This run uses the IHP SG13G2 PDK with a modified .lib file. The gates' delay, capacitance and power values were changed, so the results differ from those of the original IHP SG13G2. The other PDK files (.lef, .gds, wire RC) are unchanged.

### config.mk
export PLATFORM = ihp-sg13g2
export DESIGN_NAME = deserializer_rx
export DESIGN_NICKNAME = d
export VERILOG_FILES = /design/src/rtl/deser_pkg.sv /design/src/rtl/deser_bit_timer.sv /design/src/rtl/deserializer_rx.sv
export SDC_FILE = /design/constraint.sdc
export NUM_CORES = 1
export LEC_CHECK = 0
export ABC_AREA = 0
export BUFFER_PORTS_ARGS = -buffer_cell sg13g2_buf_2
export CORE_UTILIZATION = 55
export DETAILED_ROUTE_END_ITERATION = 12
export GPL_TIMING_DRIVEN = 0
export LIB_FILES = /design/modified/sg13g2_stdcell_typ_1p20V_25C.lib
export PLACE_DENSITY_LB_ADDON = 0.12
export SYNTH_ARGS = -nofsm -noshare
export SYNTH_HDL_FRONTEND = slang
export SYNTH_HIERARCHICAL = 1
export SYNTH_SLANG_ARGS = --single-unit
### constraint.sdc
create_clock -name clk -period 1.7 [get_ports clk]
set_input_delay 0.34 -clock clk [delete_from_list [all_inputs] [get_ports clk]]
set_output_delay 0.34 -clock clk [all_outputs]
set_load 0.1 [all_outputs]
### src/rtl/deser_pkg.sv
// deser_pkg: shared state type, width helper and default sizing for the serial receiver.
package deser_pkg;
    typedef enum logic {IDLE, RUN} state_e;
    localparam int DESER_DIV   = 4;
    localparam int DESER_WIDTH = 8;
    function automatic int clog2_min1(input int n);
        return (n <= 2) ? 1 : $clog2(n);
    endfunction
endpackage

### src/rtl/deser_bit_timer.sv
// deser_bit_timer: slot-phase counter and slot index producing the sample strobe.
module deser_bit_timer
    import deser_pkg::*;
#(
    parameter int DIV       = DESER_DIV,
    parameter int WIDTH     = DESER_WIDTH,
    parameter int SAMPLE_PT = (DIV - 1) / 2
) (
    input  logic clk,
    input  logic reset,
    input  logic run,
    input  logic align,
    output logic strobe,
    output logic sel,
    output logic last
);
    localparam int CW = clog2_min1(DIV);
    localparam int KW = clog2_min1(2 * WIDTH);

    logic [CW-1:0] cnt_q, cnt_d;
    logic [KW-1:0] k_q, k_d;

    always_comb begin
        strobe = run && !align && cnt_q == CW'(SAMPLE_PT);
        sel    = k_q[0];
        last   = k_q == KW'(2 * WIDTH - 1);
        cnt_d  = align ? '0 : !run ? cnt_q : (cnt_q == CW'(DIV - 1)) ? '0 : cnt_q + 1'b1;
        k_d    = align ? '0 : !strobe ? k_q : last ? '0 : k_q + 1'b1;
    end

    always_ff @(posedge clk or posedge reset) begin
        if (reset) begin
            cnt_q <= '0;
            k_q   <= '0;
        end else begin
            cnt_q <= cnt_d;
            k_q   <= k_d;
        end
    end
endmodule

### src/rtl/deserializer_rx.sv
// deserializer_rx: recovers two interleaved MSB-first channel words from an oversampled serial stream.
module deserializer_rx
    import deser_pkg::*;
#(
    parameter int DIV       = DESER_DIV,
    parameter int WIDTH     = DESER_WIDTH,
    parameter int SAMPLE_PT = (DIV - 1) / 2
) (
    input  logic             clk,
    input  logic             reset,
    input  logic             io_dataIn,
    input  logic             io_align,
    output logic [WIDTH-1:0] io_dataOut1,
    output logic [WIDTH-1:0] io_dataOut2,
    output logic             io_valid,
    output logic             io_locked
);
    state_e state_q, state_d;
    logic [WIDTH-1:0] sh1_q, sh1_d, sh2_q, sh2_d, out1_q, out1_d, out2_q, out2_d;
    logic valid_q, valid_d, locked_q, locked_d;
    logic strobe, sel, last;

    deser_bit_timer #(.DIV(DIV), .WIDTH(WIDTH), .SAMPLE_PT(SAMPLE_PT)) u_timer (
        .clk    (clk),
        .reset  (reset),
        .run    (state_q == RUN),
        .align  (io_align),
        .strobe (strobe),
        .sel    (sel),
        .last   (last)
    );

    // Outputs load from the next-state shifters so the final sampled bit lands with io_valid.
    always_comb begin
        state_d  = io_align ? RUN : state_q;
        locked_d = locked_q | io_align;
        sh1_d    = io_align ? '0 : (strobe && !sel) ? WIDTH'({sh1_q, io_dataIn}) : sh1_q;
        sh2_d    = io_align ? '0 : (strobe && sel) ? WIDTH'({sh2_q, io_dataIn}) : sh2_q;
        valid_d  = strobe && last;
        out1_d   = valid_d ? sh1_d : out1_q;
        out2_d   = valid_d ? sh2_d : out2_q;
    end

    always_ff @(posedge clk or posedge reset) begin
        if (reset) begin
            state_q  <= IDLE;
            sh1_q    <= '0;
            sh2_q    <= '0;
            out1_q   <= '0;
            out2_q   <= '0;
            valid_q  <= 1'b0;
            locked_q <= 1'b0;
        end else begin
            state_q  <= state_d;
            sh1_q    <= sh1_d;
            sh2_q    <= sh2_d;
            out1_q   <= out1_d;
            out2_q   <= out2_d;
            valid_q  <= valid_d;
            locked_q <= locked_d;
        end
    end

    assign io_dataOut1 = out1_q;
    assign io_dataOut2 = out2_q;
    assign io_valid    = valid_q;
    assign io_locked   = locked_q;
endmodule

### ihp-sg13g2_excerpts/config.mk
# Excerpt of ihp-sg13g2/config.mk
# A value set with ?= is a default, which the design's own settings replace.
export DONT_USE_CELLS += \
sg13g2_lgcp_1 \
sg13g2_sighold \
sg13g2_slgcp_1 \
sg13g2_dfrbp_2
export IO_PLACER_V ?= Metal2
export IO_PLACER_H ?= Metal3
export CORE_MARGIN ?= 17.5
export PLACE_DENSITY ?= 0.65
export MIN_ROUTING_LAYER    ?= Metal2
export MAX_ROUTING_LAYER    ?= Metal5
### ihp-sg13g2_excerpts/tech.lef
# Excerpt of ihp-sg13g2/lef/sg13g2_tech.lef
LAYER Metal2
  TYPE ROUTING ;
  DIRECTION VERTICAL ;
  PITCH 0.48 ;
  WIDTH 0.20 ;
END Metal2
LAYER Metal3
  TYPE ROUTING ;
  DIRECTION HORIZONTAL ;
  PITCH 0.42 ;
  WIDTH 0.20 ;
END Metal3
LAYER Metal4
  TYPE ROUTING ;
  DIRECTION VERTICAL ;
  PITCH 0.48 ;
  WIDTH 0.20 ;
END Metal4
LAYER Metal5
  TYPE ROUTING ;
  DIRECTION HORIZONTAL ;
  PITCH 0.42 ;
  WIDTH 0.20 ;
END Metal5
# Excerpt of ihp-sg13g2/lef/sg13g2_stdcell.lef
SITE CoreSite
  CLASS CORE ;
  SIZE 0.48 BY 3.78 ;
END CoreSite
### ihp-sg13g2_excerpts/setRC.tcl
# Excerpt of ihp-sg13g2/setRC.tcl
# kohm/um and pF/um, for estimates until the routed wires are extracted.
set_layer_rc -layer Metal2 -resistance 2.53519E-03 -capacitance 1.69121E-04
set_layer_rc -layer Metal3 -resistance 1.54329E-03 -capacitance 1.82832E-04
set_layer_rc -layer Metal4 -resistance 6.31424E-04 -capacitance 1.66454E-04
set_layer_rc -layer Metal5 -resistance 6.84051E-04 -capacitance 8.57431E-05
set_wire_rc -signal -resistance 2.07259E-03 -capacitance 1.73072E-04
set_wire_rc -clock -resistance 2.48603E-03 -capacitance 1.44812E-04
### ihp-sg13g2_excerpts/modified/cells.lib
/* modified .lib: these are not the original PDK's values */
/* Excerpt of the modified library that the flow read. It holds, for a selection of cell families,
   the type with the most instances after synthesis (run 1). Some cells of the worst setup path
   after layout (run 1) are included. Delay tables are given for some arcs of that path, cut to the
   rows and columns near its slews and loads. Further tables are examples, with their first few
   index points only. Other cells, attributes and tables are omitted. */
/* /design/modified/sg13g2_stdcell_typ_1p20V_25C.lib (modified) */
library (sg13g2_stdcell_typ_1p20V_25C) {
  delay_model : table_lookup;
  capacitive_load_unit (1,pf);
  leakage_power_unit : "1pW";
  time_unit : "1ns";
  voltage_unit : "1V";
  nom_voltage : 1.2;
  power_lut_template (POWER_7x7ds1) {
    variable_1 : input_transition_time;
    variable_2 : total_output_net_capacitance;
  }
  lu_table_template (TIMING_DELAY_7x7ds1) {
    variable_1 : input_net_transition;
    variable_2 : total_output_net_capacitance;
  }
  power_lut_template (passive_POWER_7x1ds1) {
    variable_1 : input_transition_time;
  }
  cell (sg13g2_a21oi_1) {
    area : 9.072;
    cell_leakage_power : 121.346;
    pin (Y) {
      direction : "output";
      function : "!((A1*A2)+B1)";
      timing () {
        related_pin : "A1";
        timing_sense : negative_unate;
        timing_type : combinational;
        cell_rise (TIMING_DELAY_7x7ds1) {
          index_1 ("0.0186, 0.0966, 0.174");
          index_2 ("0.001, 0.0234");
          values ( \
            "0.0379973, 0.144749", \
            "0.0588447, 0.171041", \
            "0.0702566, 0.193146" \
          );
        }
      }
      internal_power () {
        related_pin : "B1";
        rise_power (POWER_7x7ds1) {
          index_1 ("0.0186, 0.0966, 0.174");
          index_2 ("0.001, 0.0234");
          values ( \
            "0.00218273, 0.00261823", \
            "0.00212488, 0.00237601", \
            "0.00227476, 0.0023015" \
          );
        }
      }
    }
    pin (A1) {
      direction : "input";
      capacitance : 0.00304406;
    }
    pin (A2) {
      direction : "input";
      capacitance : 0.00307998;
    }
    pin (B1) {
      direction : "input";
      capacitance : 0.00290707;
    }
  }
  cell (sg13g2_and2_1) {
    area : 9.072;
    cell_leakage_power : 83.9421;
    pin (X) {
      direction : "output";
      function : "(A*B)";
      timing () {
        related_pin : "A";
        timing_sense : positive_unate;
        timing_type : combinational;
        cell_rise (TIMING_DELAY_7x7ds1) {
          index_1 ("0.0186, 0.0966, 0.174");
          index_2 ("0.001, 0.0234");
          values ( \
            "0.0596677, 0.121574", \
            "0.0886385, 0.151421", \
            "0.10765, 0.171176" \
          );
        }
      }
    }
    pin (A) {
      direction : "input";
      capacitance : 0.00259341;
    }
    pin (B) {
      direction : "input";
      capacitance : 0.00258684;
    }
  }
  cell (sg13g2_buf_4) {
    area : 14.5152;
    cell_leakage_power : 313.739;
    pin (X) {
      direction : "output";
      function : "A";
    }
    pin (A) {
      direction : "input";
      capacitance : 0.00466471;
    }
  }
  cell (sg13g2_buf_8) {
    area : 23.5872;
    pin (X) {
      direction : "output";
      function : "A";
      timing () {
        related_pin : "A";
        timing_sense : positive_unate;
        timing_type : combinational;
        cell_fall (TIMING_DELAY_7x7ds1) {
          index_1 ("0.0186, 0.0966");
          index_2 ("0.001, 0.1872");
          values ( \
            "0.0422373, 0.0861513", \
            "0.0671327, 0.111857" \
          );
        }
      }
    }
    pin (A) {
      direction : "input";
      capacitance : 0.0107929;
    }
  }
  cell (sg13g2_dfrbpq_1) {
    area : 48.9888;
    cell_leakage_power : 408.413;
    pin (Q) {
      direction : "output";
      function : "IQ";
      timing () {
        related_pin : "CLK";
        timing_sense : non_unate;
        timing_type : rising_edge;
        cell_rise (TIMING_DELAY_7x7ds1) {
          index_1 ("0.0186, 0.0966");
          index_2 ("0.001, 0.0234");
          values ( \
            "0.123486, 0.175029", \
            "0.153168, 0.205165" \
          );
        }
      }
    }
    pin (CLK) {
      direction : "input";
      capacitance : 0.00274198;
      internal_power () {
        rise_power (passive_POWER_7x1ds1) {
          index_1 ("0.0186, 0.0966, 0.174");
          values ( \
            "0.0144713, 0.0139653, 0.0139998" \
          );
        }
      }
    }
    pin (D) {
      direction : "input";
      capacitance : 0.00140542;
    }
    pin (RESET_B) {
      direction : "input";
      capacitance : 0.00503579;
    }
    ff (IQ,IQN) {
      clear : "RESET_B'";
      clocked_on : "CLK";
      next_state : "D";
    }
  }
  cell (sg13g2_inv_1) {
    area : 5.4432;
    cell_leakage_power : 49.7725;
    pin (Y) {
      direction : "output";
      function : "!(A)";
      timing () {
        related_pin : "A";
        timing_sense : negative_unate;
        timing_type : combinational;
        cell_rise (TIMING_DELAY_7x7ds1) {
          index_1 ("0.0186, 0.0966");
          index_2 ("0.001, 0.0234");
          values ( \
            "0.0213873, 0.0882928", \
            "0.0414267, 0.132474" \
          );
        }
      }
    }
    pin (A) {
      direction : "input";
      capacitance : 0.00364166;
    }
  }
  cell (sg13g2_nand2_1) {
    area : 7.2576;
    cell_leakage_power : 77.9958;
    pin (Y) {
      direction : "output";
      function : "!(A*B)";
      internal_power () {
        related_pin : "B";
        rise_power (POWER_7x7ds1) {
          index_1 ("0.0186, 0.0966, 0.174");
          index_2 ("0.001, 0.0234");
          values ( \
            "0.00274295, 0.00295042", \
            "0.00252844, 0.002759", \
            "0.00269203, 0.00267228" \
          );
        }
      }
    }
    pin (A) {
      direction : "input";
      capacitance : 0.00303023;
    }
    pin (B) {
      direction : "input";
      capacitance : 0.00312703;
    }
  }
  cell (sg13g2_nand2_2) {
    area : 10.8864;
    pin (Y) {
      direction : "output";
      function : "!(A*B)";
      timing () {
        related_pin : "A";
        timing_sense : negative_unate;
        timing_type : combinational;
        cell_fall (TIMING_DELAY_7x7ds1) {
          index_1 ("0.0966, 0.174, 0.3294");
          index_2 ("0.001, 0.0468");
          values ( \
            "0.0335783, 0.117221", \
            "0.041717, 0.142032", \
            "0.0526715, 0.181068" \
          );
        }
      }
    }
    pin (A) {
      direction : "input";
      capacitance : 0.0058712;
    }
    pin (B) {
      direction : "input";
      capacitance : 0.00599879;
    }
  }
  cell (sg13g2_nor2_1) {
    area : 7.2576;
    pin (Y) {
      direction : "output";
      function : "!(A+B)";
      timing () {
        related_pin : "A";
        timing_sense : negative_unate;
        timing_type : combinational;
        cell_rise (TIMING_DELAY_7x7ds1) {
          index_1 ("0.0186, 0.0966");
          index_2 ("0.001, 0.0234");
          values ( \
            "0.0356557, 0.146979", \
            "0.055769, 0.173434" \
          );
        }
      }
    }
    pin (A) {
      direction : "input";
      capacitance : 0.00395288;
    }
    pin (B) {
      direction : "input";
      capacitance : 0.00379478;
    }
  }
  cell (sg13g2_nor2b_1) {
    area : 9.072;
    cell_leakage_power : 136.771;
    pin (Y) {
      direction : "output";
      function : "!(A+!B_N)";
    }
    pin (A) {
      direction : "input";
      capacitance : 0.00380052;
    }
    pin (B_N) {
      direction : "input";
      capacitance : 0.00294571;
    }
  }
  cell (sg13g2_o21ai_1) {
    area : 9.072;
    cell_leakage_power : 108.91;
    pin (Y) {
      direction : "output";
      function : "!((A1+A2)*B1)";
      timing () {
        related_pin : "A1";
        timing_sense : negative_unate;
        timing_type : combinational;
        cell_rise (TIMING_DELAY_7x7ds1) {
          index_1 ("0.0186, 0.0966");
          index_2 ("0.001, 0.0234, 0.039");
          values ( \
            "0.0387681, 0.129704, 0.191971", \
            "0.055302, 0.148499, 0.21093" \
          );
        }
      }
    }
    pin (A1) {
      direction : "input";
      capacitance : 0.00421444;
    }
    pin (A2) {
      direction : "input";
      capacitance : 0.00417575;
    }
    pin (B1) {
      direction : "input";
      capacitance : 0.00401204;
    }
  }
  cell (sg13g2_or2_1) {
    area : 9.072;
    pin (X) {
      direction : "output";
      function : "(A+B)";
      timing () {
        related_pin : "B";
        timing_sense : positive_unate;
        timing_type : combinational;
        cell_fall (TIMING_DELAY_7x7ds1) {
          index_1 ("0.0186, 0.0966");
          index_2 ("0.001, 0.0234");
          values ( \
            "0.0576309, 0.101033", \
            "0.0790446, 0.123026" \
          );
        }
      }
    }
    pin (A) {
      direction : "input";
      capacitance : 0.00303656;
    }
    pin (B) {
      direction : "input";
      capacitance : 0.00282546;
    }
  }
  cell (sg13g2_or3_1) {
    area : 12.7008;
    cell_leakage_power : 143.869;
    pin (X) {
      direction : "output";
      function : "(A+B+C)";
    }
    pin (A) {
      direction : "input";
      capacitance : 0.0031909;
    }
    pin (B) {
      direction : "input";
      capacitance : 0.00310898;
    }
    pin (C) {
      direction : "input";
      capacitance : 0.00295579;
    }
  }
  cell (sg13g2_xnor2_1) {
    area : 14.5152;
    cell_leakage_power : 163.604;
    pin (Y) {
      direction : "output";
      function : "!(A^B)";
      timing () {
        related_pin : "A";
        timing_sense : non_unate;
        timing_type : combinational;
        cell_rise (TIMING_DELAY_7x7ds1) {
          index_1 ("0.0186, 0.0966");
          index_2 ("0.001, 0.0234, 0.039");
          values ( \
            "0.0533082, 0.182687, 0.27082", \
            "0.080299, 0.214211, 0.302701" \
          );
        }
      }
    }
    pin (A) {
      direction : "input";
      capacitance : 0.0053407;
    }
    pin (B) {
      direction : "input";
      capacitance : 0.00483389;
    }
  }
}
Results with the modified .lib:
* Word-level counts from Yosys, hierarchy flattened
Index checks and enable logic that the tools add are counted.
Storage, ports and cells: output and inout bits 18, logic and storage cells 34, bits in registers 41
Cells by class: reduce and logical (&&, ||, !) cells 9, $add $sub $neg 2, muxes and demuxes 10, bitwise logic cells 1, equality and inequality tests 3
Operator list (number):
- $mux W8 | 4
- $mux W4 | 3
- $mux W2 | 3
- $logic_and A1 B1 Y1 | 5
- $add A4 B1 Y4 const B | 1
- $eq A4 B4 Y1 const B | 1
- $reduce_bool A2 Y1 | 2
- $add A2 B1 Y2 const B | 1
- $eq A2 B1 Y1 const B | 1
- $eq A2 B2 Y1 const B | 1
- $logic_not A1 Y1 | 2
- $or A1 B1 Y1 | 1

* Logic depth before layout (Yosys ltp)
Gate-level depths: netlist (run 1).
word-level depth 6, depth in mapped cells 8, depth with buffers taken out 5

* By module
Netlist (run 1), hierarchy kept.
By module, submodules not included:
- deserializer_rx | area each 2832.3 µm², instances 1, cells an instance 166
- deser_bit_timer | area each 538.9 µm², instances 1, cells an instance 31

* Least setup slack after synthesis (run 1)
No wires, ideal clock.
path kind input to register, from input port io_align, to register out1_q[0] (netlist: io_dataOut1[0]), required time 1.606 ns, stages on the path 6, data arrival time 0.781 ns, buffers on the path 2, setup slack 0.824 ns, path through nor2_1 > nand2_2 > or2_1 > buf_4 > buf_8 > o21ai_1
On the way: longest elaborated chain between the ends 6, elaborated cells between the ends (all ways) 7, those cells by class mux: 2; reduce/logical: 5
Ends and longest elaborated chain:
- start: declaration | RTL line deserializer_rx.sv:12 | input logic io_align,
- $logic_not A1 Y1 | RTL line deser_bit_timer.sv:24 | strobe = run && !align && cnt_q == CW'(SAMPLE_PT);
- $logic_and A1 B1 Y1 (2 in a row) | RTL line deser_bit_timer.sv:24
- $logic_and A1 B1 Y1 | RTL line deserializer_rx.sv:37 | sh1_d = io_align ? '0 : (strobe && !sel) ? WIDTH'({sh1_q, io_dataIn}) : sh1_q;
- $mux W8 (2 in a row) | RTL line deserializer_rx.sv:37
- end signal: assignment | RTL line deserializer_rx.sv:57 | out1_q <= out1_d;
- end: declaration | RTL line deserializer_rx.sv:19 | logic [WIDTH-1:0] sh1_q, sh1_d, sh2_q, sh2_d, out1_q, out1_d, out2_q, out2_d;
Several ways; a longest one is shown, not always the timed one. A chain may end at the register's enable or synchronous reset.

* Final worst setup path (run 1)
from input port io_align, to register out2_q[4] (netlist: io_dataOut2[4])
On the way: longest elaborated chain between the ends 6, elaborated cells between the ends (all ways) 7, those cells by class mux: 2; reduce/logical: 5
Ends and longest elaborated chain:
- $logic_not A1 Y1 * | RTL line deser_bit_timer.sv:24
- $logic_and A1 B1 Y1 * (2 in a row) | RTL line deser_bit_timer.sv:24
- via strobe | RTL line deserializer_rx.sv:21 | logic strobe, sel, last;
- $logic_and A1 B1 Y1 | RTL line deserializer_rx.sv:38 | sh2_d = io_align ? '0 : (strobe && sel) ? WIDTH'({sh2_q, io_dataIn}) : sh2_q;
- $mux W8 (2 in a row) | RTL line deserializer_rx.sv:38
- end signal: assignment | RTL line deserializer_rx.sv:58 | out2_q <= out2_d;
- end: declaration | RTL line deserializer_rx.sv:19
The timed path passes the listed nets; every way through them passes the cells marked *.

* The excerpt's cells in the synthesized netlist (run 1)
Cells by type:
- nand2_1 | number 52, area 377.4 µm²
- dfrbpq_1 | number 41, area 2008.5 µm²
- a21oi_1 | number 34, area 308.4 µm²
- o21ai_1 | number 19, area 172.4 µm²
- nor2b_1 | number 16, area 145.2 µm²
- inv_1 | number 5, area 27.2 µm²
- nor2_1 | number 4, area 29.0 µm²
- buf_4 | number 3, area 43.5 µm²
- or3_1 | number 3, area 38.1 µm²
- or2_1 | number 3, area 27.2 µm²
- xnor2_1 | number 2, area 29.0 µm²
- buf_8 | number 1, area 23.6 µm²
- nand2_2 | number 1, area 10.9 µm²
- and2_1 | number 1, area 9.1 µm²
- types not in the excerpt (7) | number 12, area 121.6 µm²
- total | number 197, area 3371.2 µm²

* Worst setup path after layout (run 1), arc by arc
Loads are pin plus wire capacitance. Wire resistance can move a delay away from a plain table lookup.
Start of the path: path kind input to register, arrival at the input port 0.3400 ns
Arcs:
- buf_2 | pins A to X, transitions fall to fall, input wire delay 0.0001 ns, slew at the input 0.0002 ns, fanout 3, load capacitance 0.0191 pF, arc delay 0.0512 ns, output arrival 0.3912 ns
- buf_1 | pins A to X, transitions fall to fall, input wire delay 0.0002 ns, slew at the input 0.0272 ns, fanout 8, load capacitance 0.0458 pF, arc delay 0.1077 ns, output arrival 0.4991 ns
- buf_1 | pins A to X, transitions fall to fall, input wire delay 0.0004 ns, slew at the input 0.0981 ns, fanout 8, load capacitance 0.0446 pF, arc delay 0.1268 ns, output arrival 0.6264 ns
- nor2_1 | pins A to Y, transitions fall to rise, input wire delay 0.0004 ns, slew at the input 0.0959 ns, fanout 5, load capacitance 0.0219 pF, arc delay 0.1654 ns, output arrival 0.7922 ns
- nand2_2 | pins A to Y, transitions rise to fall, input wire delay 0.0002 ns, slew at the input 0.1686 ns, fanout 2, load capacitance 0.0124 pF, arc delay 0.0656 ns, output arrival 0.8580 ns
- buf_1 | pins A to X, transitions fall to fall, input wire delay 0.0002 ns, slew at the input 0.0485 ns, fanout 8, load capacitance 0.0341 pF, arc delay 0.0968 ns, output arrival 0.9550 ns
- or2_1 | pins B to X, transitions fall to fall, input wire delay 0.0006 ns, slew at the input 0.0745 ns, fanout 1, load capacitance 0.0052 pF, arc delay 0.0811 ns, output arrival 1.0368 ns
- buf_4 | pins A to X, transitions fall to fall, input wire delay 0.0000 ns, slew at the input 0.0229 ns, fanout 7, load capacitance 0.0435 pF, arc delay 0.0626 ns, output arrival 1.0994 ns
- buf_8 | pins A to X, transitions fall to fall, input wire delay 0.0008 ns, slew at the input 0.0313 ns, fanout 3, load capacitance 0.0133 pF, arc delay 0.0492 ns, output arrival 1.1494 ns
- buf_1 | pins A to X, transitions fall to fall, input wire delay 0.0001 ns, slew at the input 0.0140 ns, fanout 8, load capacitance 0.0434 pF, arc delay 0.1004 ns, output arrival 1.2499 ns
- o21ai_1 | pins A1 to Y, transitions fall to rise, input wire delay 0.0008 ns, slew at the input 0.0931 ns, fanout 1, load capacitance 0.0076 pF, arc delay 0.0818 ns, output arrival 1.3325 ns
End of the path: data arrival time 1.3326 ns, required time 1.7482 ns, setup slack 0.4156 ns

Results with the modified .lib:
==> flow_metrics.env, run 1 <==
export IMPL_endpoint_kind="flip-flop"
export IMPL_post_route_min_period_ps=1280
export IMPL_power_mw=2.34
export IMPL_postSynthAreaPerCell_um2=17.1
export IMPL_wirelength_um=5440
export IMPL_path_clk_slew_ps=30
export IMPL_synth_top_cell_by_area="dfrbpq_1"
export IMPL_post_dp_hpwl_um=4250
export IMPL_clk_path_buf_depth=2
export IMPL_grt_pass1_vias=1500
export IMPL_cts_root_buf="buf_4"
export IMPL_setup_viol=0
export IMPL_coreArea_um2=5880
export IMPL_io_pins=22
export IMPL_synthTopCellsByArea="dfrbpq_1 (60%), nand2_1 (11%), a21oi_1 (9.1%)"
export IMPL_worstSkewPairLatency_ps=150
export IMPL_taps=0
export IMPL_hold_class="reg2reg"
export IMPL_drc_errors=0
export IMPL_drv_fanout=0
export IMPL_crit_required_ps=1750
export IMPL_route_metal4_wl_um=97
export IMPL_cp_data_arrival_time_ps=1330
export IMPL_worst_pin_slew_ps=172
export IMPL_synth_distinct_cells=21
export IMPL_rsz0062_at_grt="no"
export IMPL_synth_fp_nets=201
export IMPL_drv_slew=0
export IMPL_grt_usage=0.0642
export IMPL_wl_per_cell_um=21.7
export IMPL_cts_tree="built"
export IMPL_pre_cts_slack_ps=254
export IMPL_synth_area_um2=3370
export IMPL_via_per_inst=5.95
export IMPL_final_fill_count=308
export IMPL_fmax_ghz=0.779
export IMPL_fin_crit_sh=0.756
export IMPL_path_max_fanout=8
export IMPL_setup_tns_final_ps=0
export IMPL_grt_pass1_wl_um=9030
export IMPL_fin_util=0.658
export IMPL_grt_max_degree=9
export IMPL_globalplace_congestion=0.467
export IMPL_cts_hold_buf=0
export IMPL_start_util=0.573
export IMPL_die_area_um2=12800
export IMPL_cts_made_buffers=9
export IMPL_yosys_area_top_type_share=0.596
export IMPL_rows=20
export IMPL_syn_inst=197
export IMPL_fin_ws_ps=416
export IMPL_p_per_area_nw_per_um2=604
export IMPL_status="completed"
export IMPL_syn2layout_area_growth_pct=14.7
export IMPL_finClkSkew_ps=3.46
export IMPL_clock_sinks=41
export IMPL_ant_nets=0
export IMPL_drive_gt1_frac=0.163
export IMPL_final_cell_mix="nand2_1 (52), dfrbpq_1 (41), a21oi_1 (34), buf_1 (27), buf_2 (24)"
export IMPL_worstSetupPathType="in2reg"
export IMPL_antenna_found_initial=0
export IMPL_grt_ovfl_total=0
export IMPL_leakagePower_nw=133
export IMPL_cts_max_level=3
export IMPL_die_w_um=113
export IMPL_portBuffers=21
export IMPL_yosys_warnings=4
export IMPL_final_common_cell="nand2_1"
export IMPL_nets=250
export IMPL_cts_resized_gates=0
export IMPL_route_metal3_wl_um=2410
export IMPL_maxCapViolations=0
export IMPL_hold_viol_final=0
export IMPL_startpoint_type="input port"
export IMPL_antenna_diode_count=0
export IMPL_wl_metal2_um=2940
export IMPL_yosysSeqAreaShare=0.596
export IMPL_synth_seq_cells=41
export IMPL_die_height_um=113
export IMPL_first_pass_iters=4
export IMPL_ir_drop_v=0.00441
export IMPL_relSlewSlack=0.931
export IMPL_drt_iter0_drc=115
export IMPL_cts_repair_timing_setup_buffer_count=0
export IMPL_dr_total_vias=1493
-- area by class of cell --
type	count	area (um2)	area share
Sequential cell	41	2010	0.519
Inverter	5	27.2	0.00704
Multi-Input combinational cell	141	1220	0.315
Clock buffer	16	181	0.0469
Timing Repair Buffer	38	314	0.0812
Buffer	10	116	0.0300
-- Yosys cell counts --
library cell	instances
buf_4	3
or2_1	3
nand3_1	1
a21oi_1	34
xnor2_1	2
nand2_2	1
buf_2	3
inv_1	5
a21oi_2	2
nand3b_1	1
buf_8	1
nor2b_2	1
buf_1	3
nand2b_1	1
nor2_1	4
o21ai_1	19
dfrbpq_1	41
nor2b_1	16
and2_1	1
or3_1	3
nand2_1	52
-- where the power goes --
part / internal [mW] / switching, mW / total [mW]
clock: 0.295 / 0.222 / 0.516
sequential: 1.72 / 0.00560 / 1.72
combinational: 0.0349 / 0.0612 / 0.0961
total: 2.05 / 0.289 / 2.33
-- flip-flops by register name, summed over array words and instances, names as in the netlist --
register / count
io_valid: 1
io_dataOut2: 8
sh1_q: 8
u_timer/cnt_q: 2
sh2_q: 8
state_q: 1
io_locked: 1
u_timer/k_q: 4
io_dataOut1: 8
-- worst max-delay path, stage by stage --
cell and delay (ps):
buf_2 50, buf_1 110, buf_1 130, nor2_1 170, nand2_2 70, buf_1 100, or2_1 80, buf_4 60
buf_8 50, buf_1 100, o21ai_1 80
-- kinds of logic after synthesis --
logic type                synth area share
buffers and inverters               0.0425
xor gates and xnor gates           0.00861
AOI/OAI and AO/OA                    0.151
and+or+nand+nor                      0.202
DFF                                  0.596
-- final timing paths --
check	start	endpoint	slack (ps)	cells past startpoint
setup / recovery	io_align	io_dataOut2[4]$_DFFE_PP0P_	420	11
hold / removal	io_dataOut1[1]$_DFFE_PP0P_	io_dataOut1[1]$_DFFE_PP0P_	210	2
setup reg to reg	state_q$_DFFE_PP0P_	io_dataOut2[4]$_DFFE_PP0P_	490	11
hold reg to reg	io_dataOut1[1]$_DFFE_PP0P_	io_dataOut1[1]$_DFFE_PP0P_	210	2
max in group asynchronous	reset	io_dataOut2[5]$_DFFE_PP0P_	1000	4
min in group asynchronous	reset	u_timer/cnt_q[0]$_DFFE_PP0P_	480	2
-- stage by stage --
step / instance area [um2] / instances / hold WS [ps]
finish: 3870 / 251 / 210
global route: 3870 / 251 / 221
CTS: 3870 / 251 / 212
detailed placement: 3690 / 235 / 206
global placement: 3560 / 218 / 201
floorplan: 3370 / 197 / 207
-- layer usage --
layer | global-route usage | vias up | share of wire
Metal5 | 0 | - | 0
Metal4 | 0 | 0 | 0.018
Metal3 | 0.102 | 17 | 0.44
Metal2 | 0.162 | 693 | 0.54
Metal1 | - | 783 | -
No activity file was read; power rests on OpenSTA's default activity.
==> run 2: changes to the inputs <==
--- a/config.mk
+++ b/config.mk
@@ -7,7 +7,7 @@
 export LEC_CHECK = 0
 export ABC_AREA = 0
 export BUFFER_PORTS_ARGS = -buffer_cell sg13g2_buf_2
-export CORE_UTILIZATION = 55
+export CORE_UTILIZATION = 51
 export DETAILED_ROUTE_END_ITERATION = 12
 export GPL_TIMING_DRIVEN = 0
 export LIB_FILES = /design/modified/sg13g2_stdcell_typ_1p20V_25C.lib
==> constraint.sdc (replaced) <==
create_clock -name clk -period 1.03 [get_ports clk]
set_input_delay 0.206 -clock clk [delete_from_list [all_inputs] [get_ports clk]]
set_output_delay 0.206 -clock clk [all_outputs]
set_load 0.1 [all_outputs]
Results with the modified .lib:
==> run 2 against run 1 <==
  * Cell count rose by 0.40%
  * Routed wire length fell by 1.5%
  * Clock skew is 1.2 ps lower
  * Clock power is 68% higher
  * Via count down 3.1%
  * Largest power group unchanged
  * Highest routed layer unchanged
==> flow_metrics.env, run 2 (synthesized netlist as in run 1, its figures left out) <==
export IMPL_ir_drop_v=0.00533
export IMPL_cts_root_buf="buf_4"
export IMPL_post_dp_hpwl_um=4130
export IMPL_cp_startpoint="state_q$_DFFE_PP0P_"
export IMPL_final_common_cell="nand2_1"
export IMPL_fin_util=0.607
export IMPL_cts_hold_buf=0
export IMPL_nets=251
export IMPL_antenna_diode_count=0
export IMPL_globalplace_congestion=0.485
export IMPL_final_cell_mix="nand2_1 (52), dfrbpq_1 (39), a21oi_1 (34), buf_2 (27), buf_1 (25)"
export IMPL_setup_viol=0
export IMPL_hold_viol_final=0
export IMPL_startpoint_type="flip-flop"
export IMPL_relSlewSlack=0.937
export IMPL_crit_buf_inv=6
export IMPL_die_w_um=116
export IMPL_ant_nets=0
export IMPL_cp_endpoint="io_dataOut2[1]$_DFFE_PP0P_"
export IMPL_first_pass_iters=5
export IMPL_cts_max_level=3
export IMPL_worst_pin_slew_ps=159
export IMPL_drv_fanout=0
export IMPL_die_area_um2=13500
export IMPL_fin_crit_sh=0.938
export IMPL_die_height_um=116
export IMPL_path_cells="nand3b_1, buf_4, buf_2, nor2_2, nand2_2, buf_2, or2_1, buf_4, buf_8, buf_2, o21ai_1"
export IMPL_path_clk_slew_ps=30
export IMPL_hold_class="in2reg"
export IMPL_taps=0
export IMPL_syn2layout_area_growth_pct=15.3
export IMPL_grt_usage=0.0584
export IMPL_grt_pass1_wl_um=8800
export IMPL_finClkSkew_ps=2.23
export IMPL_clk_path_buf_depth=2
export IMPL_fin_ws_ps=63.5
export IMPL_start_util=0.527
export IMPL_drive_gt1_frac=0.187
export IMPL_antenna_found_initial=0
export IMPL_final_fill_count=340
export IMPL_rows=21
export IMPL_r2r_slack_ps=60
export IMPL_setup_tns_final_ps=0
export IMPL_slowest_delay_ps=160
export IMPL_crit_family="buffers and inverters"
export IMPL_grt_pass1_vias=1488
export IMPL_worstSetupPathType="reg2reg"
export IMPL_p_per_area_nw_per_um2=995
export IMPL_power_net_switching_mw=0.487
export IMPL_coreArea_um2=6400
export IMPL_grt_max_degree=9
export IMPL_intPower_mw=3.38
export IMPL_reg2reg_from="state_q$_DFFE_PP0P_"
export IMPL_combPwrFrac=0.041
export IMPL_cp_num_cells=11
export IMPL_clkPwrFrac=0.224
export IMPL_power_mw=3.87
export IMPL_leakagePower_nw=162
export IMPL_rr_worst_depth=11
export IMPL_drt_iter0_drc=111
export IMPL_reg2reg_to="io_dataOut2[1]$_DFFE_PP0P_"
export IMPL_p_sw_frac=0.126
export IMPL_clock_sinks=41
export IMPL_path_max_fanout=8
export IMPL_status="completed"
export IMPL_cpMostUsedCell="buf_2"
export IMPL_endpoint_kind="flip-flop"
export IMPL_cp_data_arrival_time_ps=1020
export IMPL_drv_slew=0
export IMPL_crit_required_ps=1080
export IMPL_cts_tree="built"
export IMPL_rsz0062_at_grt="no"
export IMPL_pre_cts_slack_ps=-245
export IMPL_slowest_stage="dfrbpq_2"
export IMPL_wl_per_cell_um=21.3
export IMPL_io_pins=22
export IMPL_via_per_inst=5.74
export IMPL_finalNonFillerCells=252
export IMPL_grt_ovfl_total=0
export IMPL_portBuffers=21
export IMPL_post_route_min_period_ps=966
export IMPL_seq_power_share=0.735
export IMPL_worstSkewPairLatency_ps=150
export IMPL_dr_total_vias=1446
export IMPL_numPlacedInstances=235
export IMPL_cts_made_buffers=9
export IMPL_drc_errors=0
export IMPL_maxCapViolations=0
export IMPL_wirelength_um=5360
export IMPL_fmax_ghz=1.03
-- run 2: stage by stage --
step	area (um2)	hold WS (ps)
after CTS	3880	149
after floorplan	3370	207
after detailed placement	3690	204
final	3890	152
after global routing	3890	140
after global placement	3560	202
-- run 2: worst register-to-register path, stage by stage, from the launching register on --
cell      delay, ps
dfrbpq_2        160
nand3b_1         60
buf_4            50
buf_2            80
nor2_2           70
nand2_2          50
buf_2            80
or2_1            70
buf_4            60
buf_8            50
buf_2            80
o21ai_1          50
-- run 2: metal layers --
metal / track usage / up-vias / wire length (um)
Metal1: - / 793 / -
Metal2: 0.154 / 644 / 2980
Metal3: 0.0884 / 9 / 2350
Metal4: 0 / 0 / 23
Metal5: 0 / - / 0
-- run 2: how the worst min path moves through the flow --
stage                     slack, ps                            to                         start  cells past startpoint
after floorplan                 210  u_timer/cnt_q[1]$_DFFE_PP0P_  u_timer/cnt_q[1]$_DFFE_PP0P_                      2
after global placement          200    io_dataOut1[7]$_DFFE_PP0P_    io_dataOut1[7]$_DFFE_PP0P_                      2
after detailed placement        200    io_dataOut2[6]$_DFFE_PP0P_    io_dataOut2[6]$_DFFE_PP0P_                      2
after CTS                       150    u_timer/k_q[1]$_DFFE_PP0P_                      io_align                      2
after global routing            140    u_timer/k_q[1]$_DFFE_PP0P_                      io_align                      2
final                           150    u_timer/k_q[1]$_DFFE_PP0P_                      io_align                      2
-- run 2: what timing repair did --
| action | CTS | global route |
|---|---|---|
| setup buffers | 1 | 0 |
| pin swaps | 1 | 0 |
| resized for setup | 3 | 3 |
| setup endpoints to repair | 11 | 8 |
| hold endpoints to repair | 0 | 0 |
-- run 2: power by group through the flow --
| stage | Sequential, mW | Combinational (mW) | Clock (mW) |
|---|---|---|---|
| 5_1_grt | 2.84 | 0.175 | 0.953 |
| 3_5_place_dp | 2.87 | 0.155 | 0 |
| 3_3_place_gp | 2.87 | 0.129 | 0 |
| 6_report | 2.84 | 0.159 | 0.866 |
| 2_1_floorplan | 2.86 | 0.101 | 0 |
| 4_1_cts | 2.84 | 0.159 | 0.873 |
-- run 2: layout make-up --
class | count | area (um2) | area share
flip-flops and latches | 41 | 2010 | 0.518
multi-input cells | 141 | 1220 | 0.315
repair buffers | 39 | 327 | 0.0840
clock buffers | 16 | 181 | 0.0467
plain buffers | 10 | 116 | 0.0299
inverters | 5 | 27.2 | 0.00700
==> run 3: changes to the inputs <==
--- a/config.mk
+++ b/config.mk
@@ -7,7 +7,7 @@
 export LEC_CHECK = 0
 export ABC_AREA = 0
 export BUFFER_PORTS_ARGS = -buffer_cell sg13g2_buf_2
-export CORE_UTILIZATION = 51
+export CORE_UTILIZATION = 55
 export DETAILED_ROUTE_END_ITERATION = 12
 export GPL_TIMING_DRIVEN = 0
 export LIB_FILES = /design/modified/sg13g2_stdcell_typ_1p20V_25C.lib
==> constraint.sdc (replaced) <==
create_clock -name clk -period 0.95 [get_ports clk]
set_input_delay 0.19 -clock clk [delete_from_list [all_inputs] [get_ports clk]]
set_output_delay 0.19 -clock clk [all_outputs]
set_load 0.1 [all_outputs]
Results with the modified .lib:
==> run 3 against run 2 <==
  * Flip-flop and latch count is the same
  * Die area shrank 5.1%
  * Register-to-register slack is essentially flat
  * Hold slack lost 4.2 ps
  * Via count grew 2.6%
  * Critical path type unchanged
  * Cell count grew 0.79%
  * Core utilization grew 6.3 points
==> flow_metrics.env, run 3 (synthesized netlist as in run 1, its figures left out) <==
export IMPL_die_height_um=113
export IMPL_grt_ovfl_total=0
export IMPL_fin_crit_sh=0.947
export IMPL_rows=20
export IMPL_endpoint_kind="flip-flop"
export IMPL_syn2layout_area_growth_pct=16.8
export IMPL_crit_required_ps=1000
export IMPL_cts_tree="built"
export IMPL_hold_viol_final=0
export IMPL_die_w_um=113
export IMPL_antenna_diode_count=0
export IMPL_cp_data_arrival_time_ps=950
export IMPL_rsz0062_at_grt="no"
export IMPL_worstSkewPairLatency_ps=150
export IMPL_wirelength_um=5480
export IMPL_grt_usage=0.0646
export IMPL_via_per_inst=5.84
export IMPL_fin_util=0.670
export IMPL_clk_path_buf_depth=2
export IMPL_nets=253
export IMPL_status="completed"
export IMPL_r2r_slack_ps=50
export IMPL_portBuffers=21
export IMPL_min_from="io_align"
export IMPL_globalplace_congestion=0.455
export IMPL_min_path_cells=2
export IMPL_ir_drop_v=0.0240
export IMPL_grt_pass1_wl_um=9120
export IMPL_final_area_um2=3940
export IMPL_final_cell_mix="nand2_1 (51), dfrbpq_1 (39), a21oi_1 (34), buf_1 (26), buf_2 (24)"
export IMPL_final_common_cell="nand2_1"
export IMPL_cts_made_buffers=9
export IMPL_reg2reg_from="u_timer/cnt_q[0]$_DFFE_PP0P_"
export IMPL_relSlewSlack=0.933
export IMPL_dr_total_vias=1483
export IMPL_maxCapViolations=0
export IMPL_setup_viol=0
export IMPL_cts_root_buf="buf_4"
export IMPL_antenna_found_initial=0
export IMPL_path_clk_slew_ps=30
export IMPL_drv_slew=0
export IMPL_coreArea_um2=5880
export IMPL_first_pass_iters=4
export IMPL_finClkSkew_ps=2.46
export IMPL_worst_pin_slew_ps=167
export IMPL_cts_max_level=3
export IMPL_post_dp_hpwl_um=4180
export IMPL_taps=0
export IMPL_placed_cell_area_um2=3680
export IMPL_post_route_min_period_ps=899
export IMPL_grt_pass1_vias=1519
export IMPL_startpoint_type="flip-flop"
export IMPL_path_max_fanout=8
export IMPL_grt_max_degree=9
export IMPL_wl_per_cell_um=21.6
export IMPL_io_pins=22
export IMPL_p_per_area_nw_per_um2=1070
export IMPL_drive_gt1_frac=0.197
export IMPL_worstSetupPathType="reg2reg"
export IMPL_leakagePower_nw=131
export IMPL_start_util=0.573
export IMPL_rr_worst_depth=11
export IMPL_ant_nets=0
export IMPL_drv_fanout=0
export IMPL_min_to="sh1_q[7]$_DFF_PP0_"
export IMPL_drt_iter0_drc=92
export IMPL_die_area_um2=12800
export IMPL_drc_errors=0
export IMPL_hold_class="in2reg"
export IMPL_fmax_ghz=1.11
export IMPL_reg2reg_to="io_dataOut2[2]$_DFFE_PP0P_"
export IMPL_clock_sinks=41
-- run 3: cell types whose count changed in the layout (fill, tap and decap cells not counted), sizes merged --
cell	before	now
buf	65	67
-- run 3: worst max-delay path: stages (launching register included) --
cell and delay, ps:
dfrbpq_2 150, nand3b_1 60, buf_4 60, buf_4 60, nor2_2 60, nand2_2 50
buf_4 60, or2_1 70, buf_4 60, buf_8 50, buf_4 60, o21ai_1 50
-- run 3: worst max path at each step --
stage                                 start                         end  slack (ps)
2_1_floorplan           state_q$_DFFE_PP0P_  io_dataOut1[0]$_DFFE_PP0P_         130
3_3_place_gp                       io_align  io_dataOut2[6]$_DFFE_PP0P_         -10
3_5_place_dp            state_q$_DFFE_PP0P_  io_dataOut2[5]$_DFFE_PP0P_        -230
4_1_cts                 state_q$_DFFE_PP0P_  io_dataOut2[5]$_DFFE_PP0P_          10
5_1_grt        u_timer/cnt_q[1]$_DFFE_PP0P_  io_dataOut2[3]$_DFFE_PP0P_           2
6_report       u_timer/cnt_q[0]$_DFFE_PP0P_  io_dataOut2[2]$_DFFE_PP0P_          50
-- run 3: metal layers --
| metal | global-route usage | wire [um] | vias to the layer above |
|---|---|---|---|
| Metal5 | 0 | 0 | - |
| Metal4 | 0.000379 | 94 | 0 |
| Metal3 | 0.0972 | 2340 | 26 |
| Metal2 | 0.170 | 3050 | 662 |
| Metal1 | - | - | 795 |
-- run 3: cell type report --
type	instances	area [um2]
fill	289	1940
timing repair buffer	41	374
clock buffer	16	181
multi-input combinational	141	1230
inverter	5	29.0
buffer	10	116
sequential	41	2010
-- run 3: power by group --
part	switching, mW	internal, mW	total [mW]
combinational	0.112	0.0717	0.184
clock	0.403	0.527	0.930
sequential	0.00998	3.07	3.08
total	0.525	3.67	4.20
-- run 3: repair_timing --
action,in CTS,in global routing
hold buffers,0,0
pin swaps,1,2
setup endpoints to repair,32,20
gates resized for setup,8,2
setup buffers,2,3
-- run 3: through the flow --
step / setup TNS [ps] / setup slack, ps / instances / hold WS [ps] / total power, mW
after floorplan: 0 / 134 / 197 / 207 / 3.21
after global routing: 0 / 2.24 / 254 / 131 / 4.31
after CTS: 0 / 13.3 / 252 / 141 / 4.21
after detailed placement: -2680 / -232 / 234 / 204 / 3.28
after global placement: -66.6 / -11.4 / 218 / 201 / 3.25
final: 0 / 50.6 / 254 / 148 / 4.20
